### config.mk
export PLATFORM = ihp-sg13g2
export DESIGN_NAME = pwm_pattern_gen
export DESIGN_NICKNAME = d
export VERILOG_FILES = /design/src/rtl/pwm_pkg.sv /design/src/rtl/pwm_channel.sv /design/src/rtl/pwm_pattern_gen.sv
export SDC_FILE = /design/constraint.sdc
export NUM_CORES = 1
export LEC_CHECK = 0
export ABC_AREA = 1
export BUFFER_PORTS_ARGS = -buffer_cell sg13g2_buf_4
export CAP_MARGIN = 0
export CORE_MARGIN = 22
export CORE_UTILIZATION = 50
export CTS_CLUSTER_DIAMETER = 100
export DETAILED_ROUTE_END_ITERATION = 10
export PLACE_DENSITY = 0.71
export RECOVER_POWER = 25
export SLEW_MARGIN = 20
export SYNTH_ARGS = -nofsm -noshare
export SYNTH_HDL_FRONTEND = slang
export SYNTH_SLANG_ARGS = --single-unit
### constraint.sdc
create_clock -name sysclk -period 2.2 [get_ports sysclk]
set_input_delay 0.11 -clock sysclk [delete_from_list [all_inputs] [get_ports sysclk]]
set_output_delay 0.11 -clock sysclk [all_outputs]
set_load 0.05 [all_outputs]
### src/rtl/pwm_pkg.sv
// Shared types and duty-cycle mapping for the PWM pattern generator.
// Purely combinational helpers; no timing or flow control lives here.
package pwm_pkg;

    typedef enum logic [1:0] {
        MODE_SQUARE = 2'b00,
        MODE_RAMP   = 2'b01,
        MODE_TRI    = 2'b10,
        MODE_OFF    = 2'b11
    } mode_e;

    // Widest index/counter the mapping function supports.
    localparam int MAX_W = 16;

    // Maps a pattern index to a CNT_W-bit duty, returned right-aligned in MAX_W bits.
    function automatic logic [MAX_W-1:0] duty_map(
        input logic [MAX_W-1:0] idx,
        input int               idx_w,
        input int               cnt_w,
        input mode_e            mode
    );
        logic [MAX_W-1:0] idx_mask;
        logic [MAX_W-1:0] half_mask;
        logic [MAX_W-1:0] cnt_mask;
        logic [MAX_W-1:0] tri_t;
        logic [MAX_W-1:0] res;
        logic             msb;
        idx_mask  = (MAX_W'(1) << idx_w) - MAX_W'(1);
        half_mask = idx_mask >> 1;
        cnt_mask  = (MAX_W'(1) << cnt_w) - MAX_W'(1);
        msb       = |(idx & (MAX_W'(1) << (idx_w - 1)));
        // Falling half of the triangle mirrors the rising half.
        tri_t     = msb ? (~idx & half_mask) : (idx & half_mask);
        res       = '0;
        case (mode)
            MODE_SQUARE: res = msb ? '0 : cnt_mask;
            MODE_RAMP:   res = (idx & idx_mask) >> (idx_w - cnt_w);
            MODE_TRI:    res = (tri_t << 1) >> (idx_w - cnt_w);
            default:     res = '0;
        endcase
        return res;
    endfunction

endpackage

### src/rtl/pwm_channel.sv
// One PWM output: duty latched at the period wrap, compared against the shared counter.
// Pulse is registered, 1 cycle behind the count it reflects; no backpressure.
module pwm_channel
    import pwm_pkg::*;
#(
    parameter int CNT_W = 6,
    parameter int IDX_W = 6
) (
    input  logic             sysclk,
    input  logic             rst_n,
    input  logic             wrap,
    input  logic [CNT_W-1:0] count,
    input  logic [IDX_W-1:0] index,
    input  logic [1:0]       mode,
    input  logic             enable,
    output logic             pulse
);

    logic [CNT_W-1:0] duty_d;
    logic [CNT_W-1:0] duty_q;

    always_comb begin
        duty_d = CNT_W'(duty_map(MAX_W'(index), IDX_W, CNT_W, mode_e'(mode)));
    end

    // Duty only changes on the wrap edge so no pulse is ever truncated mid-period.
    always_ff @(posedge sysclk or negedge rst_n) begin
        if (!rst_n) begin
            duty_q <= '0;
            pulse  <= 1'b0;
        end else begin
            if (wrap) begin
                duty_q <= duty_d;
            end
            pulse <= enable && (count < duty_q);
        end
    end

endmodule

### src/rtl/pwm_pattern_gen.sv
// Multi-channel PWM pattern generator: free-running counter, prescaled pattern index, per-channel duty.
// Outputs registered (1-cycle latency); free-running, no backpressure.
module pwm_pattern_gen
    import pwm_pkg::*;
#(
    parameter int CNT_W = 6,
    parameter int IDX_W = 6,
    parameter int CH    = 4,
    parameter int PRE_W = 4
) (
    input  logic              sysclk,
    input  logic              rst_n,
    input  logic [CH-1:0]     enable,
    input  logic [2*CH-1:0]   mode,
    input  logic [PRE_W-1:0]  prescale,
    output logic [CH-1:0]     pulse,
    output logic              period_tick,
    output logic [IDX_W-1:0]  index
);

    logic [CNT_W-1:0] count;
    logic [PRE_W-1:0] pre_cnt;
    logic             wrap;

    assign wrap = &count;

    // >= rather than == so lowering prescale mid-step cannot strand pre_cnt above it.
    always_ff @(posedge sysclk or negedge rst_n) begin
        if (!rst_n) begin
            count       <= '0;
            pre_cnt     <= '0;
            index       <= '0;
            period_tick <= 1'b0;
        end else begin
            count       <= count + 1'b1;
            period_tick <= wrap;
            if (wrap) begin
                if (pre_cnt >= prescale) begin
                    pre_cnt <= '0;
                    index   <= index + 1'b1;
                end else begin
                    pre_cnt <= pre_cnt + 1'b1;
                end
            end
        end
    end

    for (genvar c = 0; c < CH; c++) begin : g_ch
        pwm_channel #(
            .CNT_W (CNT_W),
            .IDX_W (IDX_W)
        ) u_ch (
            .sysclk (sysclk),
            .rst_n  (rst_n),
            .wrap   (wrap),
            .count  (count),
            .index  (index),
            .mode   (mode[2*c +: 2]),
            .enable (enable[c]),
            .pulse  (pulse[c])
        );
    end

endmodule

==> results.md, run 1 <==
- From bottom edge to top edge, the die measures 142 um.
- The Metal4 layer wire length in the routed design is 244 um.
- In this run the power spent charging and discharging nets is 213 uW.
- STA classifies the critical path endpoint as a flip-flop.
- The average cell area after synthesis is 13.8 um2.
- In this run, CTS created clock tree buffers numbering 9.
- The maximum number of pins on one net before global-route repair is 9.
- Setup repair after global routing left no endpoint under its margin.
- In the layout the commonest cells are nand2_1, inv_1, dfrbpq_1, buf_4, o21ai_1.
- The number of distinct standard cells referenced by the synthesized netlist is 22.
- The design received a total of 0 well taps at floorplan.
- The worst hold-check path type is in2reg.
- The netlist area before placement is 4840 um2.
- The final instance count without filler cells is 399.
- The count of endpoints failing hold in the final timing report was 0.
- Of the total synthesized cell area, the portion taken by AND, OR, NAND and NOR gates is 0.264.
- For this run, the total global-route usage over all layers was measured as 0.0602.
- The number of buffers added on ports is 28.
- The final-report max-slew violation count was 0.
- After detailed routing, the number of remaining DRC violations is 0.
- The first routing iteration left 130 violations.
- The sequential share of the synthesized area is 0.455.
- The total of hold buffers inserted after clock tree synthesis is 0.
- The post-place instance area is 5150 um2.
- The via count of the first global-routing pass is 2280.
- After detailed routing, no signal wire sits above Metal4.
- The max-fanout violation count is 0.
- The most instantiated flip-flop cell in the synthesis netlist is dfrbpq_1.
- Synthesis inferred 45 register bits.
- The congestion estimate from routability-driven global placement came to 0.509.
- Of the total power, registers draw 0.722.
- Counting every sink on the clock net gives 45.
- The fraction of layout instances using a drive strength above 1 is 0.108.
- The first detailed-routing pass ran for 4 iterations.
- The total number of placement rows is 25.
- 0 antenna diodes ended up in the layout.
- Of the total power, combinational logic draws 0.051.
- For the pin with the worst max-slew slack, the measured transition is 0.260 ns.
- After routing the design area is 5290 um2.
- The detailed router placed 2320 vias in this run.
- The number of endpoints failing setup at the final stage is 0.
- The footprint of the flip-flops and latches is 2200 um2.
- The floorplan die area is 20300 um2.
- The startpoint identified for the worst hold timing path is enable[3].
- For this run, the number of Yosys warnings is 1.
- CTS placed an instance of buf_4 at the clock tree root.
- The power per cell area is 268 nW/um2.
- The multi-input combinational cells in the finished layout cover a total of 2120 um2.
- The fraction of the mapped netlist area in compound gates is 0.128.
- The startpoint identified for the worst register-to-register timing path is count[0].
- Of the total synthesized cell area, the portion taken by XOR and XNOR cells is 0.0449.
- For the worst setup path, the data required time is 2.31 ns.
- Compared with the post-synthesis result, the final layout area differs by 9.25%.
- In this run the static leakage power is 272 nW.
- The count of boundary I/O pins is 29.
- The sum of net half-perimeters after detailed placement is 6960 um.
- The source-to-sink clock delay at the later pin of the worst-skew pair is 0.22 ns.
- The dominant combinational cell family by area after synthesis is simple AND/OR/NAND/NOR gates.
- The most frequent standard cell in the layout excluding fill and tap cells is nand2_1.
- The worst clock skew on the final layout is 0.00588 ns.
- Using the TritonRoute via totals, the vias-per-cell ratio works out to 5.81.
- In this run the tightest slew margin relative to its limit is 0.896.
- Dividing the detail-routed wire length by the instance count gives 21.4 um.
- The longest clock path from root to sink contains 2 buffers.
- After clock tree synthesis, the clock-pin slew on the worst setup and hold paths is 0.04 ns.
- The flow ran to the end, and the final reports show no timing, DRC or antenna violations.
- The switching share of power is 0.150.
- TritonCTS built the clock tree.
- The placed instance count is 387.
- Summed over all nets, wire length on Metal3 after detailed routing comes to 4060 um.
- The tool flagged a number of max-cap violations equal to 0.
- The global-route wire length before repair is 13700 um.
- The layout has 519 filler cells.
- The number of buffers inserted by post-CTS setup repair is 0.
- STA classifies the critical path startpoint as a flip-flop.
- For the worst setup path, the data arrival time is 1.55 ns.
- CTS built an H-tree with a depth of 3.
- The final layout contains routed wiring with a total length of 8540 um.
- In the final routing, the length of wire on Metal2 measures 4240 um.
- Counting every instance in the synthesized netlist gives 352.
- Overall power consumption after layout is estimated at 1.42 mW.
- The area of the placeable core is 9250 um2.
- The number of nets in the synthesized netlist is 370.
- The smallest clock period supported by the final layout is computed as 1.45 ns.
- Once the clock tree was built, the resizer swapped 0 gates to a different size.
- The remaining antenna violation count is 0.
- By startpoint and endpoint, the worst setup path is classified as reg2reg.
- The most critical setup path has its startpoint at count[0].
- The internal portion of the total power is 1.21 mW.
- After routing, the total negative slack on setup checks comes to 0 ns.
- The die width is 142 um.
- The initial antenna violation count is 0.
- The net count of the finished layout is 416.
- The effective utilization at floorplan is 0.524.
- Dividing the final minimum period by the clock period gives 0.659.
- The maximum resistive drop on vdd is 2.18 mV.
- Timing would allow up to 690 MHz.
- After synthesis, the share of cell area in mux cells is 0.
- The total congestion overflow after global routing is 0.
- The clock power share is 0.226.
- The highest fanout seen on the critical path is 7.
## worst max-delay path, cell delays in order, from the launching register on
cell,delay [ns]
dfrbpq_1,0.27
nand2_2,0.10
nor2_2,0.10
nand3_1,0.17
nor2_2,0.12
buf_1,0.15
buf_1,0.18
nand2_2,0.14
nand2_1,0.06
nand2_1,0.05
## cells in the mapped netlist (4+ instances only)
master / instances / area [um2]
buf_8: 6 / 142
dfrbpq_1: 45 / 2200
buf_1: 5 / 36.3
inv_1: 45 / 245
nand2_1: 107 / 777
nor2_1: 17 / 123
o21ai_1: 32 / 290
xor2_1: 11 / 160
xnor2_1: 4 / 58.1
a22oi_1: 17 / 184
a21oi_1: 16 / 145
nand3_1: 30 / 272
## area by class of cell
type	instances	share of cell area
repair buffers	51	0.107
inverters	47	0.0490
multi-input cells	244	0.400
clock inverters	3	0.00309
clock buffers	9	0.0247
flip-flops and latches	45	0.417
## sequential cells by signal, summed over array words and instances (netlist names)
register,count
index,6
g_ch.u_ch.pulse,4
g_ch.u_ch.duty_q,24
period_tick,1
pre_cnt,4
count,6
## worst paths after layout
kind | depth (start not counted) | slack [ns] | endpoint
max | 9 | 0.75 | index[1]
min | 3 | 0.04 | g_ch[3].u_ch.pulse
max reg2reg | 9 | 0.75 | index[1]
min reg2reg | 1 | 0.29 | count[5]
max in group asynchronous | 3 | 1.55 | count[0]
min in group asynchronous | 1 | 0.14 | pre_cnt[1]
## per-layer routing
layer | global-route usage | vias up
Metal2 | 0.145 | 1034
Metal4 | 0 | 0
Metal3 | 0.101 | 35
Metal1 | - | 1251
Metal5 | 0 | -
## cells by family after synthesis
family	after synthesis
and+or+nand+nor	164
AOI/OAI and AO/OA	65
buffers and inverters	63
DFF	45
xor gates and xnor gates	15
## metrics by stage
step / util / worst slack (ns) / hold slack, ns
2_1_floorplan: - / 1.11 / 0.197
3_3_place_gp: 0.557 / 0.847 / 0.265
3_5_place_dp: 0.557 / 0.765 / 0.268
4_1_cts: 0.573 / 0.754 / 0.0210
5_1_grt: 0.572 / 0.591 / 0.0169
6_report: 0.572 / 0.751 / 0.0375
## power groups by stage
| stage | clock (mW) | combinational, mW | sequential [mW] |
|---|---|---|---|
| final | 0.321 | 0.0729 | 1.03 |
| after global routing | 0.356 | 0.0801 | 1.03 |
| after CTS | 0.333 | 0.0741 | 1.03 |
| after detailed placement | 0 | 0.0739 | 1.04 |
| after global placement | 0 | 0.0727 | 1.04 |
| after floorplan | 0 | 0.0313 | 1.04 |
No activity file was read; power rests on OpenSTA's default activity.
==> inputs of run 2 (changes only) <==
==> constraint.sdc (replaced) <==
create_clock -name sysclk -period 1.5 [get_ports sysclk]
set_input_delay 0.075 -clock sysclk [delete_from_list [all_inputs] [get_ports sysclk]]
set_output_delay 0.075 -clock sysclk [all_outputs]
set_load 0.05 [all_outputs]
==> run 2 against run 1 <==
Net effect: die area did not move; cell area increased by 2.0%; global-route usage about the same.
==> results.md, run 2 (synthesis gave the netlist of run 1 again) <==
- From synthesis to final layout, the design area changed by 11.4%.
- The cell type of the slowest stage on the worst timing path is dfrbpq_1.
- The critical path goes through nand2_2 > nor2_2 > nand3_1 > nor2_2 > buf_1 > buf_1 > nand2_1 > o21ai_1.
- Dividing the detail-routed wire length by the instance count gives 20.4 um.
- The total number of placement rows is 25.
- In this run the worst path has a maximum fanout of 8.
- The H-tree generated during clock tree synthesis spans 3 levels.
- STA classifies the critical path endpoint as a flip-flop.
- For this configuration, the core starts out at a cell density of 0.524.
- The layout filler cell count is 518.
- Across the VDD grid, the largest voltage drop is 4.57 mV.
- Summing internal, switching and leakage power gives 2.10 mW.
- In this run, the number of DRC markers left after iteration 0 of detailed routing was 187.
- In this run the remaining antenna-violating nets after routing total 0.
- The largest register by flop count is g_ch.u_ch.duty_q.
- The number of endpoints failing setup at the final stage is 0.
- STA classifies the critical path startpoint as a flip-flop.
- The clock sink total is 45.
- Power spread over the standard cell area amounts to 390 nW/um2.
- In this run the worst setup path begins at count[0].
- After clock tree synthesis, the clock-pin slew on the worst setup and hold paths is 0.05 ns.
- In this run the static leakage power is 268 nW.
- The net count of the finished layout is 425.
- For this run, the slowest stage of the critical path takes 0.26 ns.
- The timing-limited maximum frequency is 776 MHz.
- Routability-driven placement finished with a final weighted congestion of 0.501.
- Entering global routing, the biggest net connects 9 pins.
- Setup repair after global routing left no endpoint under its margin.
- The number of antenna repair diodes is 0.
- The critical path contains buffers and inverters numbering 2 combined.
- The floorplan step set the die height to 142 um.
- The register with the most flip-flops in the layout has 24 of them.
- The final-report max-slew violation count was 0.
- The total congestion overflow after global routing is 0.
- The origin of the critical flop-to-flop path is count[0].
- The number of gates resized after CTS is 0.
- The placed instance count is 392.
- The largest registers in the layout are g_ch.u_ch.duty_q (24), count (6), index (6).
- The setup check on the worst reg-to-reg path leaves a slack of 0.21 ns.
- The via count of the first global-routing pass is 2335.
- The portion of the clock cycle consumed by the worst path in the final layout is 0.859.
- The routed design has 8310 um of wire.
- In the routed design, unresolved DRC markers number 0.
- Measured against its own limit, the worst slew margin works out to 0.890.
- The most frequent standard cell in the layout excluding fill and tap cells is nand2_1.
- In this design, the largest share of critical-path delay is due to simple AND/OR/NAND/NOR gates.
- The cell at the root of the clock tree is buf_4.
- The die is 142 um wide.
- The number of buffers added on ports is 28.
- The cell area after layout is 5400 um2.
- The via density per instance is 5.83.
- The capture instance of the worst register-to-register path is g_ch[2].u_ch.duty_q[1].
- The worst setup path is of the reg2reg kind.
- The number of detailed-route iterations in the first pass is 4.
- Detailed placement finished with a half-perimeter wire length of 6730 um.
- The area of the placeable core is 9250 um2.
- The worst endpoint required time is 1.60 ns.
- Between clock sinks in the finished design, the worst skew comes to 0.00534 ns.
- Hold is met by 0.101 ns.
- The count of endpoints failing hold in the final timing report is 0.
- The max-fanout violation count is 0.
- The initial antenna violation count is 0.
- The count of vias placed by the detailed router is 2378.
- The measured slew at the worst slew-check pin is 0.276 ns.
- The post-place instance area is 5190 um2.
- The final instance count without filler cells is 408.
- Data on the critical path arrives at its endpoint at 1.38 ns.
- The later pin in the worst-skew pair is clocked with a latency of 0.23 ns.
- The final worst setup slack is 0.212 ns.
- Prior to clock tree synthesis, the placed netlist has a worst setup slack of 0.220 ns.
- The floorplan die area is 20300 um2.
- Pin placement for this block handled 29 I/O pins.
- The fraction of layout instances using a drive strength above 1 is 0.110.
- The path class of the tightest hold or removal check is in2async.
- For the final routed database, the setup TNS stands at 0 ns.
- Clock tree synthesis inserted a total of 9 buffers.
- No sink is reached through more buffers than the 2 on the longest clock path.
- The number of maximum-capacitance violations is 0.
- The TritonCTS clock tree is built.
- The final standard cell utilization of the core is 0.583.
- In the layout the commonest cells are nand2_1, inv_1, dfrbpq_1, buf_4, o21ai_1.
- The design received a total of 0 well taps at floorplan.
- The minimum clock period is 1.29 ns.
- For the worst flop-to-flop path, the logic depth is 8.
- For this run, the total global-route usage over all layers was measured as 0.0602.
- The run finished with clean final reports.
- The first global-routing pass estimated 13800 um of wire.
## run 2: changes by cell type in the layout (fill, tap and decap cells not counted)
cell | before | now
dlygate4sd3_1 | 0 | 4
buf_1 | 24 | 27
buf_2 | 0 | 2
## run 2: metal layers
metal / routed length (um) / GRT usage
Metal5: 0 / 0
Metal2: 4360 / 0.155
Metal4: 308 / 0
Metal3: 3640 / 0.0933
## run 2: layout make-up
cell class / instances / area, um2 / area share
inverter: 47 / 259 / 0.0481
clock inverter: 3 / 16.3 / 0.00303
timing repair buffer: 60 / 671 / 0.124
clock buffer: 9 / 131 / 0.0242
multi-input combinational: 244 / 2120 / 0.392
sequential: 45 / 2200 / 0.408
## run 2: repair_timing
item,4_1_cts,5_1_grt
hold buffers,4,0
setup buffers,0,0
endpoints found under the hold margin,4,0
## run 2: worst reg2reg max path: cells and delay by family, from the launching register on
kind	cells	stage delay (ns)
and+or+nand+nor	5	0.53
buffers and inverters	2	0.32
DFF	1	0.26
AOI/OAI and AO/OA	1	0.05
## run 2: how the worst max path moves through the flow
stage	to	slack (ns)	cells after the start
global placement	g_ch[1].u_ch.duty_q[1]	0.26	8
global route	index[0]	0.04	8
detailed placement	g_ch[3].u_ch.duty_q[1]	0.22	8
CTS	g_ch[3].u_ch.duty_q[1]	0.20	8
finish	g_ch[2].u_ch.duty_q[1]	0.21	8
floorplan	index[5]	0.41	7
## run 2: power by group
part           total, mW  internal (mW)  switching, mW
Combinational      0.113         0.0469         0.0657
Sequential          1.51           1.50       0.000851
Clock              0.486          0.226          0.260
==> inputs of run 3 (changes only) <==
--- a/config.mk
+++ b/config.mk
@@ -10,6 +10,7 @@
 export CAP_MARGIN = 0
 export CORE_MARGIN = 22
 export CORE_UTILIZATION = 50
+export CTS_BUF_LIST = sg13g2_buf_4 sg13g2_buf_8
 export CTS_CLUSTER_DIAMETER = 100
 export DETAILED_ROUTE_END_ITERATION = 10
 export PLACE_DENSITY = 0.71
==> constraint.sdc (replaced) <==
create_clock -name sysclk -period 1.65 [get_ports sysclk]
set_input_delay 0.0825 -clock sysclk [delete_from_list [all_inputs] [get_ports sysclk]]
set_output_delay 0.0825 -clock sysclk [all_outputs]
set_load 0.05 [all_outputs]
==> run 3 against run 2 <==
Net effect: worst hold slack better by 0.040 ns; wire length is 1.2% lower; setup slack improved by 0.059 ns; clock skew increased by 0.0020 ns; via count is 3.1% lower; first-iteration DRC count shrank 54%; sequential share of layout area increased by 0.14 points; non-clock buffer count decreased by 2; sequential power is 9% lower; power shrank 9.4%; critical path depth unchanged.
==> results.md, run 3 (synthesis gave the netlist of run 1 again) <==
- The remaining antenna violation count is 0.
- The TritonCTS clock tree is built.
- Once layout is complete, the utilization of the core stands at 0.581.
- The area growth from synthesis to layout is 11.0%.
- In the final layout, the registers with the most flip-flops are g_ch.u_ch.duty_q (24), count (6), index (6).
- The number of stages on the worst setup path is 8.
- The congestion estimate from routability-driven global placement came to 0.506.
- The setup slack of the most critical reg-to-reg path is 0.27 ns.
- The critical path startpoint category is a flip-flop.
- The power per cell area is 354 nW/um2.
- The number of buffers added on ports is 28.
- Based on the critical path, the design can be clocked at up to 725 MHz.
- The longest clock path from root to sink contains 2 buffers.
- For this configuration, the core starts out at a cell density of 0.524.
- The number of buffers and inverters on the critical path is 2.
- The category of the most critical setup path is reg2reg.
- The via count of the first global-routing pass was 2259.
- The worst reg2reg path depth is 8.
- Clock tree synthesis selected as its root buffer the cell buf_4.
- The portion of the clock cycle consumed by the worst path in the final layout is 0.836.
- The largest single stage delay on the critical path is 0.27 ns.
- Summed over all cells, the static leakage comes to 268 nW.
- The flip-flop count of the largest register, all copies and words added is 24.
- The die is 142 um tall.
- The count of endpoints failing hold in the final timing report is 0.
- The area of the placeable core is 9250 um2.
- The routed wire length is 8220 um.
- In this run the worst path has a maximum fanout of 8.
- In this run the number of H-tree levels came out at 3.
- TritonCTS created 9 clock buffers.
- After global routing the overflow that remains totals 0.
- In this run the worst hold path is classified as in2async.
- In the routed design, unresolved DRC markers number 0.
- The capture point of the critical path is index[3].
- Counting the fill cells in the layout gives 517.
- For this block, the initial DRC count from the detailed router was 86.
- The max-fanout violation count is 0.
- The number of endpoints failing setup at the final stage is 0.
- Dividing the detail-routed via count by the number of cells gives 5.67.
- After the last flow step, the layout net total stands at 423.
- The worst-case IR drop observed on VDD is 4.64 mV.
- The global routing usage summed across all routing layers is 0.0583.
- The source-to-sink clock delay at the later pin of the worst-skew pair is 0.23 ns.
- At the pin with the least slew margin, the transition time is 0.297 ns.
- On the critical path the largest part of the delay comes from simple AND/OR/NAND/NOR gates.
- 29 I/O pins were placed.
- The sum of internal, switching and leakage power is 1.91 mW.
- The number of antenna repair diodes is 0.
- Entering global routing, the biggest net connects 9 pins.
- The fraction of layout instances using a drive strength above 1 is 0.106.
- The total number of placement rows is 25.
- The clock sink total is 45.
- The final-report max-slew violation count was 0.
- The sum of net half-perimeters after detailed placement is 6670 um.
- The run finished with clean final reports.
- For the worst setup path, the data arrival time is 1.49 ns.
- The die covers 20300 um2.
- Across the placement rows, the number of tap cells is 0.
- The worst endpoint required time is 1.76 ns.
- The worst relative slew slack is 0.882.
- In the layout the commonest cells are nand2_1, inv_1, dfrbpq_1, buf_4, o21ai_1.
- The number of maximum-capacitance violations is 0.
- Dividing the detail-routed wire length by the instance count gives 20.2 um.
- The critical path launch point is count[0].
- The most frequent standard cell in the layout excluding fill and tap cells is nand2_1.
- The initial antenna violation count is 0.
- After clock tree synthesis, the clock-pin slew on the worst setup and hold paths is 0.05 ns.
- The origin of the critical flop-to-flop path is count[0].
- Subtracting the final worst setup slack from the clock period gives 1.38 ns.
- Setup repair after global routing left no endpoint under its margin.
- The die width is 142 um.
- Post-CTS repair changed the size of 0 cells.
- The first TritonRoute pass finished after 4 iterations.
- The worst clock skew on the final layout is 0.00732 ns.
- The largest individual stage delay along the critical path comes from the cell dfrbpq_1.
- The endpoint identified for the worst register-to-register timing path is index[3].
- The count of vias placed by the detailed router is 2304.
- The largest register by flop count is g_ch.u_ch.duty_q.
- The element type at the critical path end is a flip-flop.
- The critical path goes through nand2_2 > nor2_2 > nand3_1 > nor2_2 > buf_1 > buf_1 > nand3_1 > nand2_1.
- The global-route wire length before repair is 13300 um.
- The final-layout setup total negative slack is 0 ns.
-- run 3: area by class of cell --
| type | instances | area [um2] | share of cell area |
|---|---|---|---|
| Sequential cell | 45 | 2200 | 0.410 |
| Multi-Input combinational cell | 244 | 2120 | 0.393 |
| Timing Repair Buffer | 58 | 653 | 0.121 |
| Inverter | 47 | 259 | 0.0482 |
| Clock buffer | 9 | 131 | 0.0243 |
| Clock inverter | 3 | 16.3 | 0.00304 |
-- run 3: per-stage QoR --
step,cells,cell area [um2],hold WS (ns),worst slack [ns]
after floorplan,352,4840,0.170,0.557
after detailed placement,390,5170,0.240,0.278
final,406,5380,0.141,0.271
after global placement,390,5170,0.236,0.344
after global routing,406,5380,0.136,0.136
after CTS,405,5370,0.00721,0.264
-- run 3: power breakdown --
part	internal [mW]	total (mW)	switching, mW
clock	0.206	0.435	0.229
combinational	0.0420	0.103	0.0607
sequential	1.37	1.37	0.000796
-- run 3: timing repair --
action	CTS	global route
hold buffers	3	1
setup endpoints to repair	0	0
hold endpoints to repair	3	1
setup buffers	0	0
-- run 3: worst min-delay path by stage --
stage / start / end / slack [ns]
CTS: enable[0] / g_ch[0].u_ch.pulse / 0.007
global placement: enable[2] / g_ch[2].u_ch.pulse / 0.24
finish: rst_n / pre_cnt[3] / 0.14
detailed placement: enable[1] / g_ch[1].u_ch.pulse / 0.24
floorplan: enable[0] / g_ch[0].u_ch.pulse / 0.17
global route: rst_n / pre_cnt[3] / 0.14
-- run 3: metal layers --
layer,vias to the layer above,GRT usage,wire (um)
Metal5,-,0,0
Metal4,0,0,217
Metal3,43,0.0948,3650
Metal2,990,0.144,4350
Metal1,1271,-,-
